**src/rtl/ascon_perm_scheduler.sv**
```systemverilog
// ascon_perm_scheduler: round-robin arbiter and round sequencer for one shared ASCON datapath.
// Optional feature macro: ASCON_PERM_ERR_EN (illegal round counts answered with rsp_err). Rev 1.0
`default_nettype none

module ascon_perm_scheduler #(
  parameter int STATE_W    = 320,
  parameter int MAX_ROUNDS = 12
) (
  input  logic                 clk,
  input  logic                 rst,
  input  logic [1:0]           req_valid,
  output logic [1:0]           req_ready,
  input  logic [7:0]           req_rounds,
  input  logic [2*STATE_W-1:0] req_state,
  output logic                 rsp_valid,
  input  logic                 rsp_ready,
  output logic                 rsp_id,
  output logic [STATE_W-1:0]   rsp_state,
  output logic                 rsp_err,
  output logic                 dp_load,
  output logic                 dp_en,
  output logic [7:0]           dp_rcon,
  output logic [STATE_W-1:0]   dp_din,
  input  logic [STATE_W-1:0]   dp_state
);

  localparam logic [3:0] MAX_R = 4'(MAX_ROUNDS);

  typedef enum logic [1:0] {
    IDLE = 2'd0,
    RUN  = 2'd1,
    DONE = 2'd2
  } state_t;

  state_t             state, state_nxt;
  logic               prio;
  logic               id;
  logic [3:0]         rounds;
  logic [3:0]         rnd;
  logic               win;
  logic [3:0]         win_rounds;
  logic [3:0]         eff_rounds;
  logic               win_legal;
  logic               win_bad;
  logic               accept;
  logic [STATE_W-1:0] win_state;
`ifdef ASCON_PERM_ERR_EN
  logic               err;
  logic [STATE_W-1:0] lat_state;
`endif

  function automatic logic [7:0] rcon_of(input logic [3:0] k);
    return {4'hF - k, k};
  endfunction

  // When both request, the one not served last wins.
  always_comb begin
    if (req_valid == 2'b11) win = prio;
    else                    win = req_valid[1];
  end

  assign win_rounds = win ? req_rounds[7:4] : req_rounds[3:0];
  assign win_state  = win ? req_state[2*STATE_W-1:STATE_W] : req_state[STATE_W-1:0];
  assign win_legal  = (win_rounds != 4'd0) && (win_rounds <= MAX_R);
  assign eff_rounds = win_legal ? win_rounds : MAX_R;
  assign accept     = (state == IDLE) && (req_valid != 2'b00);
`ifdef ASCON_PERM_ERR_EN
  assign win_bad    = !win_legal;
`else
  assign win_bad    = 1'b0;
`endif

  always_ff @(posedge clk or posedge rst) begin
    if (rst) state <= IDLE;
    else     state <= state_nxt;
  end

  always_comb begin
    state_nxt = state;
    req_ready = 2'b00;
    rsp_valid = 1'b0;
    rsp_id    = 1'b0;
    rsp_state = '0;
    rsp_err   = 1'b0;
    dp_load   = 1'b0;
    dp_en     = 1'b0;
    dp_rcon   = 8'h00;
    dp_din    = '0;
    case (state)
      IDLE: begin
        if (accept) begin
          req_ready = win ? 2'b10 : 2'b01;
          if (win_bad) begin
            state_nxt = DONE;
          end else begin
            dp_load   = 1'b1;
            dp_en     = 1'b1;
            dp_din    = win_state;
            dp_rcon   = rcon_of(MAX_R - eff_rounds);
            state_nxt = (eff_rounds == 4'd1) ? DONE : RUN;
          end
        end
      end
      RUN: begin
        dp_en   = 1'b1;
        dp_rcon = rcon_of(MAX_R - rounds + rnd);
        if (rnd == rounds - 4'd1) state_nxt = DONE;
      end
      DONE: begin
        rsp_valid = 1'b1;
        rsp_id    = id;
`ifdef ASCON_PERM_ERR_EN
        rsp_err   = err;
        rsp_state = err ? lat_state : dp_state;
`else
        rsp_state = dp_state;
`endif
        if (rsp_ready) state_nxt = IDLE;
      end
      default: state_nxt = IDLE;
    endcase
  end

  always_ff @(posedge clk or posedge rst) begin
    if (rst) begin
      prio      <= 1'b0;
      id        <= 1'b0;
      rounds    <= 4'd0;
      rnd       <= 4'd0;
`ifdef ASCON_PERM_ERR_EN
      err       <= 1'b0;
      lat_state <= '0;
`endif
    end else begin
      if (accept) begin
        id        <= win;
        rounds    <= eff_rounds;
        rnd       <= 4'd1;
`ifdef ASCON_PERM_ERR_EN
        err       <= win_bad;
        lat_state <= win_state;
`endif
      end else if (state == RUN) begin
        rnd <= rnd + 4'd1;
      end
      if (state == DONE && rsp_ready) prio <= ~id;
    end
  end

endmodule

`default_nettype wire
```
**config.mk**
```make
export PLATFORM = asap7
export DESIGN_NAME = ascon_perm_scheduler
export DESIGN_NICKNAME = d
export VERILOG_FILES = /design/src/rtl/ascon_perm_scheduler.sv
export SDC_FILE = /design/constraint.sdc
export NUM_CORES = 1
export LEC_CHECK = 0
export BUFFER_PORTS_ARGS = -buffer_cell BUFx2_ASAP7_75t_R
export CORE_AREA = 0.8 0.8 54.2 54.4
export CORNER = TC
export CTS_BUF_LIST = BUFx4_ASAP7_75t_R
export CTS_CLUSTER_DIAMETER = 20
export DETAILED_ROUTE_END_ITERATION = 10
export DIE_AREA = 0 0 55 55.2
export REMOVE_ABC_BUFFERS = 1
export SLEW_MARGIN = 25
export SYNTH_ARGS = -nofsm -noshare
export SYNTH_HDL_FRONTEND = slang
export SYNTH_SLANG_ARGS = --single-unit
export TNS_END_PERCENT = 1
```
**constraint.sdc**
```tcl
# times in ps, capacitances in fF
create_clock -name clk -period 435 [get_ports clk]
set_clock_uncertainty 10 [all_clocks]
set_input_delay 87 -clock clk [delete_from_list [all_inputs] [get_ports clk]]
set_output_delay 87 -clock clk [all_outputs]
set_load 2 [all_outputs]
```
**asap7_excerpts/config.mk**
```make
# Some lines of asap7/config.mk
# A value set with ?= is a default, which the design's own settings replace.
export DONT_USE_CELLS          = *x1p*_ASAP7* *xp*_ASAP7*
export DONT_USE_CELLS          += SDF* ICG*
export IO_PLACER_H             ?= M4
export IO_PLACER_V             ?= M5
export MIN_ROUTING_LAYER       ?= M2
export MIN_CLK_ROUTING_LAYER   ?= M4
export MAX_ROUTING_LAYER       ?= M7
```
**asap7_excerpts/tech.lef**
```lef
# Some lines of asap7/lef/asap7_tech_1x_201209.lef
LAYER M1
  TYPE ROUTING ;
  DIRECTION VERTICAL ;
  PITCH 0.036 ;
  WIDTH 0.018 ;
END M1
LAYER M2
  TYPE ROUTING ;
  DIRECTION HORIZONTAL ;
  WIDTH 0.018 ;
  PITCH 0.045 0.036 ;
END M2
LAYER M3
  TYPE ROUTING ;
  DIRECTION VERTICAL ;
  PITCH 0.036 ;
  WIDTH 0.018 ;
END M3
LAYER M4
  TYPE ROUTING ;
  DIRECTION HORIZONTAL ;
  PITCH 0.048 ;
  WIDTH 0.024 ;
END M4
LAYER M5
  TYPE ROUTING ;
  DIRECTION VERTICAL ;
  PITCH 0.048 ;
  WIDTH 0.024 ;
END M5
LAYER M6
  TYPE ROUTING ;
  DIRECTION HORIZONTAL ;
  PITCH 0.064 ;
  WIDTH 0.032 ;
END M6
LAYER M7
  TYPE ROUTING ;
  DIRECTION VERTICAL ;
  PITCH 0.064 ;
  WIDTH 0.032 ;
  TYPE ROUTING ;
  DIRECTION VERTICAL ;
END M7
# Some lines of asap7/lef/asap7sc7p5t_28_R_1x_220121a.lef
SITE asap7sc7p5t
  CLASS CORE ;
  SIZE 0.054 BY 0.270 ;
END asap7sc7p5t
```
**asap7_excerpts/setRC.tcl**
```tcl
# Some lines of asap7/setRC.tcl
# kohm/um and fF/um, for estimates until the routed wires are extracted.
set_layer_rc -layer M2 -resistance 4.62311E-02 -capacitance 1.84542E-01
set_layer_rc -layer M3 -resistance 3.63251E-02 -capacitance 1.53955E-01
set_layer_rc -layer M4 -resistance 2.03083E-02 -capacitance 1.89434E-01
set_layer_rc -layer M5 -resistance 1.93005E-02 -capacitance 1.71593E-01
set_layer_rc -layer M6 -resistance 1.18619E-02 -capacitance 1.76146E-01
set_layer_rc -layer M7 -resistance 1.25311E-02 -capacitance 1.47030E-01
set_wire_rc -signal -resistance 3.23151E-02 -capacitance 1.73323E-01
set_wire_rc -clock -resistance 5.13971E-02 -capacitance 1.44549E-01
```
**asap7_excerpts/cells.lib**
```liberty
/* Excerpt of the cell library that the flow read, with its values unchanged. Cells: for some kinds
   of gate, the type with the most instances after synthesis of run 1. It also covers part of the
   worst setup path after synthesis of run 1. Delay tables are given for some arcs of that path.
   Where several tables fit an arc's edges, the slowest sets its delay; tables that set no delay on
   this path are left out. All files have the units and conditions of the first. Other cells,
   attributes and tables are omitted. */
/* asap7/lib/NLDM/asap7sc7p5t_AO_RVT_TT_nldm_211120.lib.gz */
library (asap7sc7p5t_AO_RVT_TT_nldm_211120) {
  delay_model : table_lookup;
  capacitive_load_unit (1,ff);
  leakage_power_unit : "1pW";
  time_unit : "1ps";
  voltage_unit : "1V";
  nom_temperature : 25;
  nom_voltage : 0.7;
  operating_conditions (PVT_0P7V_25C) {
    process : 1;
    temperature : 25;
    voltage : 0.7;
  }
  lu_table_template (delay_template_7x7_x1) {
    variable_1 : input_net_transition;
    variable_2 : total_output_net_capacitance;
  }
  cell (AO21x1_ASAP7_75t_R) {
    area : 0.08748;
    leakage_power () {
      value : 121.333;
    }
    pin (Y) {
      direction : output;
      function : "(A1 * A2) + (B)";
      timing () {
        related_pin : "B";
        timing_sense : positive_unate;
        timing_type : combinational;
        when : "(!A1 * A2)";
        cell_rise (delay_template_7x7_x1) {
          index_1 ("5, 10, 20, 40, 80, 160, 320");
          index_2 ("0.72, 1.44, 2.88, 5.76, 11.52, 23.04, 46.08");
          values ( \
            "13.7514, 16.8361, 22.6744, 34.1131, 56.8478, 102.229, 192.947", \
            "15.5146, 18.6053, 24.4576, 35.9069, 58.6537, 104.035, 194.757", \
            "18.483, 21.5831, 27.4473, 38.9215, 61.6826, 107.088, 197.803", \
            "22.6296, 25.7789, 31.7062, 43.225, 65.9805, 111.4, 202.116", \
            "28.2606, 31.4882, 37.377, 48.9099, 71.7842, 117.224, 207.939", \
            "35.554, 38.9825, 44.9759, 56.4801, 79.2972, 124.937, 215.767", \
            "44.4972, 48.3504, 54.6345, 66.1689, 88.9844, 134.457, 225.524" \
          );
        }
      }
    }
    pin (A1) {
      direction : input;
      capacitance : 0.556025;
    }
    pin (A2) {
      direction : input;
      capacitance : 0.57002;
    }
    pin (B) {
      direction : input;
      capacitance : 0.570737;
    }
  }
}
/* asap7/lib/NLDM/asap7sc7p5t_INVBUF_RVT_TT_nldm_220122.lib.gz */
library (asap7sc7p5t_INVBUF_RVT_TT_nldm_211120) {
  cell (BUFx2_ASAP7_75t_R) {
    area : 0.0729;
    leakage_power () {
      value : 136.426;
    }
    pin (Y) {
      direction : output;
      function : "A";
    }
    pin (A) {
      direction : input;
      capacitance : 0.534279;
    }
  }
  cell (INVx1_ASAP7_75t_R) {
    area : 0.04374;
    leakage_power () {
      value : 51.1588;
    }
    pin (Y) {
      direction : output;
      function : "!A";
    }
    pin (A) {
      direction : input;
      capacitance : 0.619928;
    }
  }
}
/* asap7/lib/NLDM/asap7sc7p5t_SEQ_RVT_TT_nldm_220123.lib */
library (asap7sc7p5t_SEQ_RVT_TT_nldm_220123) {
  cell (DFFASRHQNx1_ASAP7_75t_R) {
    area : 0.37908;
    leakage_power () {
      value : 288.555;
    }
    pin (QN) {
      direction : output;
      function : "IQN";
    }
    pin (CLK) {
      direction : input;
      capacitance : 0.462899;
    }
    pin (D) {
      direction : input;
      capacitance : 0.561679;
    }
    pin (RESETN) {
      direction : input;
      capacitance : 0.73979;
    }
    pin (SETN) {
      direction : input;
      capacitance : 1.07945;
    }
    ff (IQN,IQNN) {
      clear : "!SETN";
      clocked_on : "CLK";
      next_state : "!D";
      preset : "!RESETN";
    }
  }
}
/* asap7/lib/NLDM/asap7sc7p5t_SIMPLE_RVT_TT_nldm_211120.lib.gz */
library (asap7sc7p5t_SIMPLE_RVT_TT_nldm_211120) {
  lu_table_template (delay_template_7x7_x1) {
    variable_1 : input_net_transition;
    variable_2 : total_output_net_capacitance;
  }
  cell (AND3x1_ASAP7_75t_R) {
    area : 0.08748;
    leakage_power () {
      value : 100.76;
    }
    pin (Y) {
      direction : output;
      function : "(A * B * C)";
    }
    pin (A) {
      direction : input;
      capacitance : 0.589755;
    }
    pin (B) {
      direction : input;
      capacitance : 0.553015;
    }
    pin (C) {
      direction : input;
      capacitance : 0.55229;
    }
  }
  cell (FAx1_ASAP7_75t_R) {
    area : 0.20412;
    pin (CON) {
      direction : output;
      function : "(!A * !B) + (!A * !CI) + (!B * !CI)";
      timing () {
        related_pin : "CI";
        timing_sense : negative_unate;
        timing_type : combinational;
        when : "(!A * B)";
        cell_rise (delay_template_7x7_x1) {
          index_1 ("5, 10, 20, 40, 80, 160, 320");
          index_2 ("0.72, 1.44, 2.88, 5.76, 11.52, 23.04, 46.08");
          values ( \
            "18.5292, 24.3588, 35.7799, 58.4032, 103.493, 193.529, 373.62", \
            "20.0723, 25.8776, 37.3081, 60.1437, 105.255, 195.299, 375.353", \
            "23.0903, 28.9828, 40.3977, 63.193, 108.287, 198.24, 378.392", \
            "29.4827, 35.5839, 47.0042, 69.6555, 114.823, 204.723, 384.704", \
            "38.4409, 46.6601, 60.2238, 83.0802, 127.573, 217.715, 398.184", \
            "50.8361, 61.5532, 79.7082, 108.747, 155.583, 244.996, 424.536", \
            "67.4513, 81.5754, 105.874, 144.815, 205.82, 300.854, 479.231" \
          );
        }
      }
    }
    pin (SN) {
      direction : output;
      function : "(A * B * !CI) + (A * !B * CI) + (!A * B * CI) + (!A * !B * !CI)";
    }
    pin (A) {
      direction : input;
      capacitance : 1.82696;
    }
    pin (B) {
      direction : input;
      capacitance : 1.99671;
    }
    pin (CI) {
      direction : input;
      capacitance : 1.49446;
    }
  }
  cell (NAND2x1_ASAP7_75t_R) {
    area : 0.08748;
    pin (Y) {
      direction : output;
      function : "(!A) + (!B)";
      timing () {
        related_pin : "B";
        timing_sense : negative_unate;
        timing_type : combinational;
        cell_fall (delay_template_7x7_x1) {
          index_1 ("5, 10, 20, 40, 80, 160, 320");
          index_2 ("0.72, 1.44, 2.88, 5.76, 11.52, 23.04, 46.08");
          values ( \
            "6.5223, 8.65977, 12.8212, 21.0656, 37.5115, 70.413, 136.198", \
            "8.14373, 10.2745, 14.4145, 22.6994, 39.1016, 72.107, 137.834", \
            "10.2158, 13.1088, 17.7457, 25.9856, 42.3784, 75.3163, 141.036", \
            "12.9037, 16.8992, 23.1671, 32.7547, 49.335, 82.1571, 147.899", \
            "15.9811, 21.3879, 30.0204, 43.0511, 62.8081, 95.4389, 161.352", \
            "19.2702, 26.6206, 38.4652, 56.308, 82.4591, 122.475, 188.335", \
            "21.6028, 31.7518, 47.6553, 72.2157, 108.6, 161.703, 241.635" \
          );
        }
      }
    }
    pin (A) {
      direction : input;
      capacitance : 0.990183;
    }
    pin (B) {
      direction : input;
      capacitance : 0.990331;
    }
  }
}
```
[Use of the excerpt's cells after synthesis of run 1]
Cells by type
  AND3x1: count 647, area of all instances 56.600 µm²
  AO21x1: count 330, area of all instances 28.868 µm²
  BUFx2: count 214, area of all instances 15.601 µm²
  INVx1: count 17, area of all instances 0.744 µm²
  DFFASRHQNx1: count 12, area of all instances 4.549 µm²
  NAND2x1: count 7, area of all instances 0.612 µm²
  FAx1: count 1, area of all instances 0.204 µm²
  other types (27): count 411, area of all instances 38.287 µm²
  total: count 1639, area of all instances 145.465 µm²

[Worst setup path after synthesis of run 1, arc by arc]
No wires, ideal clock.
Launch
  path type: register to output
  clock arrival at the launching flip-flop: 0.0 ps
Arc by arc
  DFFASRHQNx1: pins CLK->QN, edges rise->fall, input transition 0.0 ps, output load 4.48 fF, cell delay 72.9 ps, arrival at the output 72.9 ps
  INVx1: pins A->Y, edges fall->rise, input transition 48.3 ps, output load 0.99 fF, cell delay 18.8 ps, arrival at the output 91.8 ps
  NAND2x1: pins B->Y, edges rise->fall, input transition 21.4 ps, output load 2.08 fF, cell delay 15.5 ps, arrival at the output 107.2 ps
  FAx1: pins CI->CON, edges fall->rise, input transition 19.2 ps, output load 2.54 fF, cell delay 37.5 ps, arrival at the output 144.7 ps
  AND3x1: pins B->Y, edges rise->rise, input transition 67.1 ps, output load 0.56 fF, cell delay 33.4 ps, arrival at the output 178.1 ps
  AO21x1: pins B->Y, edges rise->rise, input transition 12.8 ps, output load 0.97 fF, cell delay 17.4 ps, arrival at the output 195.5 ps
  XOR2x2: pins B->Y, edges rise->fall, input transition 13.9 ps, output load 1.50 fF, cell delay 28.7 ps, arrival at the output 224.2 ps
  AO221x1: pins B1->Y, edges fall->fall, input transition 12.1 ps, output load 2.00 fF, cell delay 34.6 ps, arrival at the output 258.8 ps
End of the path
  arrival: 258.8 ps
  required time: 338.0 ps
  path slack: 79.2 ps

==> results.py, run 1 <==
metrics = {
    "cts": {
        "cts_sinks": 12,
        "cts_tree": "built",
        "cts-root-buf": "BUFx4",
        "path_clk_slew_ps": 18,
        "cts_buffers": 3,
        "clkLatencyLatePin_ps": 50,
        "holdBufCountCts": 0,
        "clock_path_buffers": 2,
        "h-tree-depth": 1,
    },
    "placement": {
        "dp.cells": 3747,
        "dpl_cell_area_um2": 278,
        "place.gp.congestion": 0.817,
        "hpwl_um": 23600,
        "preCtsSetupSlack_ps": -48.1,
        "portBuffers": 1626,
    },
    "sta": {
        "hold-worst-slack_ps": 49.5,
        "hold_viol_final": 0,
        "maxSlewHeadroom": 0.365,
        "rsz0062_at_grt": "yes",
        "fin_crit_ps": 479,
        "final-setup-viol-count": 358,
        "finalCritPeriodShare": 1.10,
        "fmax_mhz": 2090,
        "tns_ps": -7297,
        "layout_setup_ws_ps": -43.5,
        "maxSlewViolCount": 0,
        "max_slew.worst_pin.slew_ps": 203,
    },
    "routing": {
        "wl_per_cell_um": 6.76,
        "drc": 0,
        "wl_um": 25400,
        "first_pass_iters": 6,
        "drt-initial-drc-count": 671,
        "dr_total_vias": 26639,
        "vias_per_cell": 7.07,
        "ant_nets": 0,
    },
    "logic_synthesis": {
        "ys.flop_type": "DFFASRHQNx1",
        "synth_largest_area_cell": "AND3x1",
        "synthSimpleGateAreaFrac": 0.606,
        "syn_inst": 1639,
        "synth_top_area_frac": 0.389,
        "ys_top_cells_by_area": "AND3x1 (39%), AND2x2 (20%), AO21x1 (20%), BUFx2 (11%), DFFASRHQNx1 (3.1%)",
        "synthAdderAreaFrac": 0.00140,
        "synth.avg_cell_area_um2": 0.0888,
        "synth_area_um2": 145,
        "async_flop_share": 1.00,
        "synth_compound_area_frac": 0.229,
        "ys_warn_count": 1,
        "synth_comb_area_leader": "simple AND/OR/NAND/NOR gates",
        "synth_cell_types": 34,
        "ys_ff_latch": 12,
        "synth_xor_area_frac": 0.0132,
        "ys_seq_area_frac": 0.0313,
        "synth_commonest_cells": "AND3x1 (647), AND2x2 (331), AO21x1 (330), BUFx2 (214), INVx1 (17)",
        "synth_most_common_cell": "AND3x1",
    },
    "status": {
        "status": "finished, violations left",
        "violations": "negative setup slack",
    },
    "pwr": {
        "clkPwrFrac": 0.010,
        "p_switching_mw": 1.43,
        "p_per_area_mw_per_mm2": 9140,
        "leakage_nw": 301,
        "p_int_mw": 1.19,
        "power.share.switching": 0.546,
        "total_power_mw": 2.62,
        "ir_drop_mv": 4.94,
        "comb_power_share": 0.960,
        "seqPwrFrac": 0.030,
    },
    "final_layout": {
        "nets": 4145,
        "final_cells": 3766,
        "finalInstanceArea_um2": 286,
        "fill_cells": 11394,
        "final_util": 0.100,
        "drive_gt1_frac": 0.683,
        "area_delta_synth_final_pct": 96.6,
        "num_antenna_cells": 0,
    },
    "setup_path": {
        "timing.rr.start": "prio",
        "cp-end-kind": "primary output",
        "critPathLaunch": "prio",
        "criticalPathCategory": "flop to primary output",
        "r2r_slack_ps": 93,
        "crit_arrival_ps": 382,
        "r2r_cells": 9,
        "start_kind": "flop",
        "cp_data_required_time_ps": 338,
        "r2r_end": "state[1]",
        "crit_path_end": "dp_rcon[7]",
        "path_max_fanout": 4,
    },
    "global_route": {
        "grt_pass1_vias": 23074,
        "grt.total_usage": 0.0948,
        "grt_pass1_wl_um": 29600,
        "grt_max_degree": 106,
        "overflow": 0,
    },
    "worst_hold_path": {
        "hold_path_class": "primary input to async pin",
    },
    "floorplanning": {
        "io_pins": 1628,
        "coreArea_mm2": 0.00285,
        "die-area_mm2": 0.00304,
        "std_cell_rows": 198,
        "die_y_um": 55.2,
        "initial_core_util": 0.0510,
        "dieWidth_um": 55,
    },
    "job": {
        "max_cap_viol_count": 0,
    },
}
worst max-delay path, stage by stage, from the launching register on:
cell and delay [ps]:
DFFASRHQNx1 77, NAND2x2 39, BUFx6f 29, BUFx6f 18, AND4x1 35, NOR2x1 25
XNOR2x2 37, AO221x1 38, BUFx3 27
timing repair:
action,4_1_cts,5_1_grt
setup endpoints to repair,323,364
pin swaps,29,9
cloned,4,0
setup buffers,9,2
resized for setup,155,16
cell usage in the layout, fill, tap and decap left out, types with 6 or more instances in the layout:
cell | synthesis | routed
DFFASRHQNx1 | 12 | 12
XNOR2x2 | 6 | 6
AND3x4 | 0 | 7
TIEHIx1 | 1 | 12
BUFx2 | 214 | 1587
OAI21x1 | 10 | 10
AND3x1 | 647 | 624
NAND2x1 | 7 | 7
XOR2x2 | 6 | 6
AND3x2 | 0 | 16
OR3x1 | 8 | 8
AO21x1 | 330 | 288
AND2x2 | 331 | 325
AOI21x1 | 6 | 6
AO21x2 | 2 | 44
BUFx3 | 5 | 48
AND2x4 | 0 | 6
BUFx6f | 2 | 78
BUFx10 | 0 | 7
BUFx12f | 0 | 10
INVx1 | 17 | 16
kinds of logic after synthesis:
logic type | after synthesis
DFF | 12
xor gates and xnor gates | 12
adders and majority gates | 1
and+or+nand+nor | 1005
buffers and inverters | 240
AOI/OAI and AO/OA | 367
other | 2
power by group through the flow:
| stage | registers, mW | clock network (mW) | logic, mW |
|---|---|---|---|
| 3_3_place_gp | 0.0780 | 0 | 2.44 |
| 4_1_cts | 0.0773 | 0.0256 | 2.53 |
| 2_1_floorplan | 0.133 | 0 | 1.01 |
| 3_5_place_dp | 0.0777 | 0 | 2.43 |
| 5_1_grt | 0.0788 | 0.0269 | 2.62 |
| 6_report | 0.0778 | 0.0256 | 2.51 |
layout make-up:
type | instances | area (um^2) | area share
sequential | 12 | 4.55 | 0.0159
timing repair buffer | 1737 | 136 | 0.477
multi-input combinational | 1385 | 126 | 0.439
tie | 13 | 0.569 | 0.00199
clock inverter | 1 | 0.0583 | 0.000204
inverter | 19 | 0.991 | 0.00347
clock buffer | 3 | 0.306 | 0.00107
tap | 596 | 17.4 | 0.0608
worst min path at each step:
stage | to | slack, ps | startpoint
4_1_cts | rnd[1] | 52 | rst
3_5_place_dp | rounds[3] | 52 | rounds[3]
5_1_grt | rounds[0] | 53 | rst
2_1_floorplan | rounds[3] | 49 | rounds[3]
3_3_place_gp | rounds[3] | 52 | rounds[3]
6_report | rounds[0] | 50 | rst
per-layer routing:
layer  part of all wire  wire length, um  global-route usage
M5                 0.15             3780              0.0798
M3                 0.38             9600               0.156
M4                 0.18             4670              0.0860
M6                0.011              283             0.00968
M7               0.0066              168             0.00538
M2                 0.27             6960               0.148
sequential cells by signal, summed over array words and instances, names as in the netlist:
signal,count
state,2
rnd,4
id,1
prio,1
rounds,4
Power figures use the tool's default switching activity.
==> inputs of run 2 (changes only) <==
--- a/config.mk
+++ b/config.mk
@@ -6,13 +6,11 @@
 export NUM_CORES = 1
 export LEC_CHECK = 0
 export BUFFER_PORTS_ARGS = -buffer_cell BUFx2_ASAP7_75t_R
-export CORE_AREA = 0.8 0.8 54.2 54.4
+export CORE_AREA = 0.8 0.8 55.1 55.3
 export CORNER = TC
 export CTS_BUF_LIST = BUFx4_ASAP7_75t_R
-export CTS_CLUSTER_DIAMETER = 20
 export DETAILED_ROUTE_END_ITERATION = 10
-export DIE_AREA = 0 0 55 55.2
-export REMOVE_ABC_BUFFERS = 1
+export DIE_AREA = 0 0 55.9 56.1
 export SLEW_MARGIN = 25
 export SYNTH_ARGS = -nofsm -noshare
 export SYNTH_HDL_FRONTEND = slang
==> constraint.sdc (replaced) <==
# times in ps, capacitances in fF
create_clock -name clk -period 390 [get_ports clk]
set_clock_uncertainty 10 [all_clocks]
set_input_delay 78 -clock clk [delete_from_list [all_inputs] [get_ports clk]]
set_output_delay 78 -clock clk [all_outputs]
set_load 2 [all_outputs]
==> results.py, run 2 (synthesis gave the netlist of run 1 again) <==
metrics = {
    "status": {
        "status": "finished, violations left",
        "violations": "negative setup slack",
    },
    "cts": {
        "cts_sinks": 12,
        "clkLatencyLatePin_ps": 50,
        "cts_tree": "built",
        "cts-root-buf": "BUFx4",
        "h-tree-depth": 1,
        "clock_path_buffers": 2,
        "cts_buffers": 3,
        "path_clk_slew_ps": 18,
    },
    "global_route": {
        "overflow": 0,
        "grt_pass1_vias": 23217,
        "grt_pass1_wl_um": 32600,
        "grt.total_usage": 0.102,
        "grt_max_degree": 127,
    },
    "setup_path": {
        "cp_data_required_time_ps": 302,
        "r2r_cells": 8,
        "path_max_fanout": 20,
        "r2r_end": "rounds[0]",
        "path_cells": "BUFx3 > AO21x2 > BUFx12f > BUFx12f > BUFx12f > AO21x1 > AND2x2 > BUFx2",
        "critical-path-slowest-cell": "DFFASRHQNx1",
        "cp-end-kind": "primary output",
        "critPathMaxStageDelay_ps": 71,
        "cpMostUsedCell": "BUFx12f",
        "criticalPathCategory": "flop to primary output",
        "timing.rr.start": "prio",
        "critical_path_buf_inv_count": 5,
        "start_kind": "flop",
        "r2r_slack_ps": 93,
        "crit_family": "buffers and inverters",
        "crit_arrival_ps": 349,
    },
    "final_layout": {
        "finalInstanceArea_um2": 290,
        "top_regs": "rnd x4, rounds x4, state x2",
        "final_cell_mix": "BUFx2 (1529), AND3x1 (644), AND2x2 (322)",
        "final_cells": 3786,
        "num_antenna_cells": 0,
        "area_delta_synth_final_pct": 99.6,
        "final_common_cell": "BUFx2",
        "final_util": 0.0986,
        "drive_gt1_frac": 0.672,
        "nets": 4156,
    },
    "sta": {
        "finalCritPeriodShare": 1.12,
        "layout_setup_ws_ps": -46.6,
        "hold-worst-slack_ps": 43.0,
        "maxSlewViolCount": 0,
        "maxSlewHeadroom": 0.374,
        "fin_crit_ps": 437,
        "max_slew.worst_pin.slew_ps": 200,
        "fmax_mhz": 2290,
        "final-setup-viol-count": 404,
        "rsz0062_at_grt": "yes",
        "hold_viol_final": 0,
    },
    "placement": {
        "dpl_cell_area_um2": 280,
        "dp.cells": 3772,
        "preCtsSetupSlack_ps": -80.9,
        "portBuffers": 1626,
        "place.gp.congestion": 0.762,
        "hpwl_um": 26700,
    },
    "routing": {
        "ant_nets": 0,
        "vias_per_cell": 7.03,
        "wl_per_cell_um": 7.46,
        "first_pass_iters": 4,
        "dr_total_vias": 26629,
        "wl_um": 28200,
        "drt-initial-drc-count": 599,
        "drc": 0,
    },
    "pwr": {
        "ir_drop_mv": 3.51,
        "p_per_area_mw_per_mm2": 10200,
        "leakage_nw": 311,
    },
    "floorplanning": {
        "die_y_um": 56.1,
        "die-area_mm2": 0.00314,
        "coreArea_mm2": 0.00295,
        "dieWidth_um": 55.9,
        "io_pins": 1628,
        "initial_core_util": 0.0494,
        "std_cell_rows": 201,
    },
    "worst_hold_path": {
        "hold_path_class": "primary input to async pin",
    },
    "job": {
        "max_cap_viol_count": 0,
    },
}
[run 2: changes by cell type in the layout (fill, tap and decap cells not counted), sizes merged]
cell  before   now
BUF     1740  1751
[run 2: timing repair]
action / 4_1_cts / 5_1_grt
resized for setup: 164 / 99
pin swaps: 20 / 122
setup buffers: 7 / 0
setup endpoints to repair: 399 / 525
hold buffers: 0 / 0
cloned: 1 / 2
[run 2: power breakdown]
part / switching, mW / total (mW) / internal [mW]
Sequential: 0.0152 / 0.0797 / 0.0645
Combinational: 1.56 / 2.86 / 1.31
Clock: 0.0131 / 0.0275 / 0.0145
[run 2: area by class of cell]
cell class / count / area (um^2)
fillers: 11731 / 2650
clock buffers: 3 / 0.306
multi-input cells: 1385 / 125
flip-flops and latches: 12 / 4.55
tie cells: 13 / 0.569
repair buffers: 1748 / 141
clock inverters: 1 / 0.0583
well taps: 605 / 17.6
inverters: 19 / 0.991
[run 2: worst max path at each step]
stage | from | end | slack (ps) | cells past startpoint
after detailed placement | req_valid[1] | dp_din[192] | -81 | 8
after global routing | prio | dp_din[43] | -61 | 7
final | prio | dp_din[147] | -47 | 8
after CTS | prio | dp_din[93] | -46 | 8
after global placement | req_valid[1] | dp_din[192] | -81 | 8
after floorplan | rounds[0] | dp_rcon[7] | 43 | 7
[run 2: stage by stage]
step	TNS (ps)	total power, mW
after floorplan	0	1.74
after global placement	-12204	2.80
after detailed placement	-11884	2.79
after CTS	-11422	2.93
after global routing	-16164	3.09
final	-10129	2.97
[run 2: per-layer routing]
| metal | up-vias | track usage | wire (um) |
|---|---|---|---|
| M5 | 62 | 0.0775 | 3730 |
| M4 | 1180 | 0.104 | 5580 |
| M6 | 12 | 0.000350 | 14 |
| M2 | 13500 | 0.181 | 8990 |
| M7 | - | 0 | 6 |
| M1 | 8799 | - | - |
| M3 | 3076 | 0.156 | 9910 |
==> inputs of run 3 (changes only) <==
--- a/config.mk
+++ b/config.mk
@@ -11,6 +11,7 @@
 export CTS_BUF_LIST = BUFx4_ASAP7_75t_R
 export DETAILED_ROUTE_END_ITERATION = 10
 export DIE_AREA = 0 0 55.9 56.1
+export PLACE_DENSITY = 0.32
 export SLEW_MARGIN = 25
 export SYNTH_ARGS = -nofsm -noshare
 export SYNTH_HDL_FRONTEND = slang
==> results.py, run 3 (synthesis gave the netlist of run 1 again) <==
metrics = {
    "sta": {
        "maxSlewViolCount": 0,
        "layout_setup_ws_ps": -56.8,
        "max_slew.worst_pin.slew_ps": 210,
        "tns_ps": -15739,
        "rsz0062_at_grt": "yes",
        "final-setup-viol-count": 484,
        "maxSlewHeadroom": 0.344,
        "hold_viol_final": 0,
        "finalCritPeriodShare": 1.15,
        "fin_crit_ps": 447,
        "fmax_mhz": 2240,
    },
    "final_layout": {
        "top_regs": "rnd x4, rounds x4, state x2",
        "num_antenna_cells": 0,
        "final_common_cell": "BUFx2",
        "drive_gt1_frac": 0.696,
        "fill_cells": 12152,
        "final_cell_mix": "BUFx2 (1438), AND3x1 (608), AND2x2 (322)",
        "area_delta_synth_final_pct": 106,
        "finalInstanceArea_um2": 300,
        "nets": 4188,
    },
    "floorplanning": {
        "io_pins": 1628,
        "initial_core_util": 0.0494,
        "std_cell_rows": 201,
        "die-area_mm2": 0.00314,
        "dieWidth_um": 55.9,
        "coreArea_mm2": 0.00295,
        "die_y_um": 56.1,
    },
    "status": {
        "status": "finished, violations left",
        "violations": "negative setup slack",
    },
    "pwr": {
        "ir_drop_mv": 5.58,
        "leakage_nw": 334,
        "p_per_area_mw_per_mm2": 10500,
    },
    "setup_path": {
        "path_max_fanout": 30,
        "path_cells": "AND2x2 > OAI21x1 > INVx8 > BUFx10 > BUFx6f > AND2x2 > BUFx2",
        "cpMostUsedCell": "AND2x2",
        "criticalPathCategory": "flop to primary output",
        "crit_family": "buffers and inverters",
        "crit_arrival_ps": 359,
        "r2r_cells": 9,
        "critical-path-slowest-cell": "DFFASRHQNx1",
        "cp_data_required_time_ps": 302,
        "critical_path_buf_inv_count": 4,
        "start_kind": "flop",
        "cp-end-kind": "primary output",
        "critPathMaxStageDelay_ps": 69,
        "cp.depth": 7,
    },
    "cts": {
        "cts_buffers": 3,
        "cts_tree": "built",
        "clkLatencyLatePin_ps": 50,
        "clock_path_buffers": 2,
        "cts-root-buf": "BUFx4",
        "cts_sinks": 12,
        "path_clk_slew_ps": 19,
        "holdBufCountCts": 0,
        "h-tree-depth": 1,
    },
    "routing": {
        "vias_per_cell": 6.90,
        "drt-initial-drc-count": 458,
        "first_pass_iters": 4,
        "wl_m3_um": 9250,
        "wl_m2_um": 8330,
        "drc": 0,
        "wl_per_cell_um": 6.88,
        "ant_nets": 0,
        "dr_wl_m4_um": 4640,
        "wl_um": 26300,
        "dr_total_vias": 26345,
    },
    "worst_hold_path": {
        "hold_path_class": "primary input to async pin",
    },
    "global_route": {
        "grt_pass1_wl_um": 30700,
        "grt_pass1_vias": 24039,
        "overflow": 0,
        "grt.total_usage": 0.0946,
        "grt_max_degree": 129,
    },
    "placement": {
        "preCtsSetupSlack_ps": -68.3,
        "dpl_cell_area_um2": 280,
        "place.gp.congestion": 0.791,
        "portBuffers": 1626,
        "hpwl_um": 24400,
    },
    "job": {
        "max_cap_viol_count": 0,
    },
}
==> run 3: changes by cell type in the layout (fill, tap and decap cells not counted), moves of 12 or more <==
cell and change:
AND3x1 -36, AND3x2 +25, AO21x1 -28, AO21x2 +28, BUFx2 -91, BUFx3 +80
BUFx4f +12, BUFx6f +21
==> run 3: power breakdown <==
part | switching, mW | internal, mW | total, mW
Clock | 0.0144 | 0.0145 | 0.0290
Sequential | 0.0127 | 0.0644 | 0.0771
Combinational | 1.62 | 1.43 | 3.05
==> run 3: final cells by class <==
| class | instances | area (um^2) | share of cell area |
|---|---|---|---|
| well taps | 605 | 17.6 | 0.0588 |
| multi-input cells | 1385 | 127 | 0.423 |
| inverters | 19 | 1.05 | 0.00350 |
| clock inverters | 1 | 0.0583 | 0.000194 |
| repair buffers | 1780 | 149 | 0.496 |
| flip-flops and latches | 12 | 4.55 | 0.0152 |
| tie cells | 13 | 0.569 | 0.00190 |
| clock buffers | 3 | 0.306 | 0.00102 |
==> run 3: what timing repair did <==
| action | in CTS | in global routing |
|---|---|---|
| endpoints found under the hold margin | 0 | 0 |
| pin swaps | 56 | 80 |
| gates cloned | 7 | 8 |
| setup buffers | 14 | 3 |
| gates resized for setup | 300 | 175 |
| endpoints found under the setup margin | 551 | 626 |
==> run 3: worst register-to-register path, stage by stage (launching register included) <==
cell         delay, ps
DFFASRHQNx1         61
BUFx3               22
BUFx6f              18
INVx8               10
BUFx16f             29
BUFx12f             72
AND2x2              27
BUFx3               24
AND3x1              23
AOI21x1             13
==> run 3: per-layer routing <==
layer / up-vias / GRT usage / share of wire
M7: - / 0 / 0.0019
M6: 16 / 0.00325 / 0.0056
M5: 54 / 0.0795 / 0.15
M4: 1112 / 0.0890 / 0.18
M3: 2704 / 0.145 / 0.35
M2: 13596 / 0.165 / 0.32
M1: 8863 / - / -
==> run 3: path summary, 6_finish.rpt <==
kind | end | slack (ps) | start
hold reg to reg | rounds[3] | 51 | rounds[3]
setup reg to reg | prio | 63 | state[1]
max in group asynchronous | rounds[2] | 303 | rst
setup / recovery | dp_din[234] | -57 | state[0]
min in group clk | rounds[3] | 51 | rounds[3]
hold / removal | id | 44 | rst
==> run 3: stage by stage <==
| stage | total power, mW | instances | hold WS (ps) | util |
|---|---|---|---|---|
| final | 3.16 | 3818 | 43.7 | 0.102 |
| after global routing | 3.31 | 3818 | 46.7 | 0.102 |
| after CTS | 3.08 | 3807 | 44.1 | 0.0994 |
| after detailed placement | 2.87 | 3782 | 51.5 | 0.0952 |
| after global placement | 2.88 | 3782 | 51.3 | 0.0952 |
| after floorplan | 1.74 | 1650 | 49.5 | - |
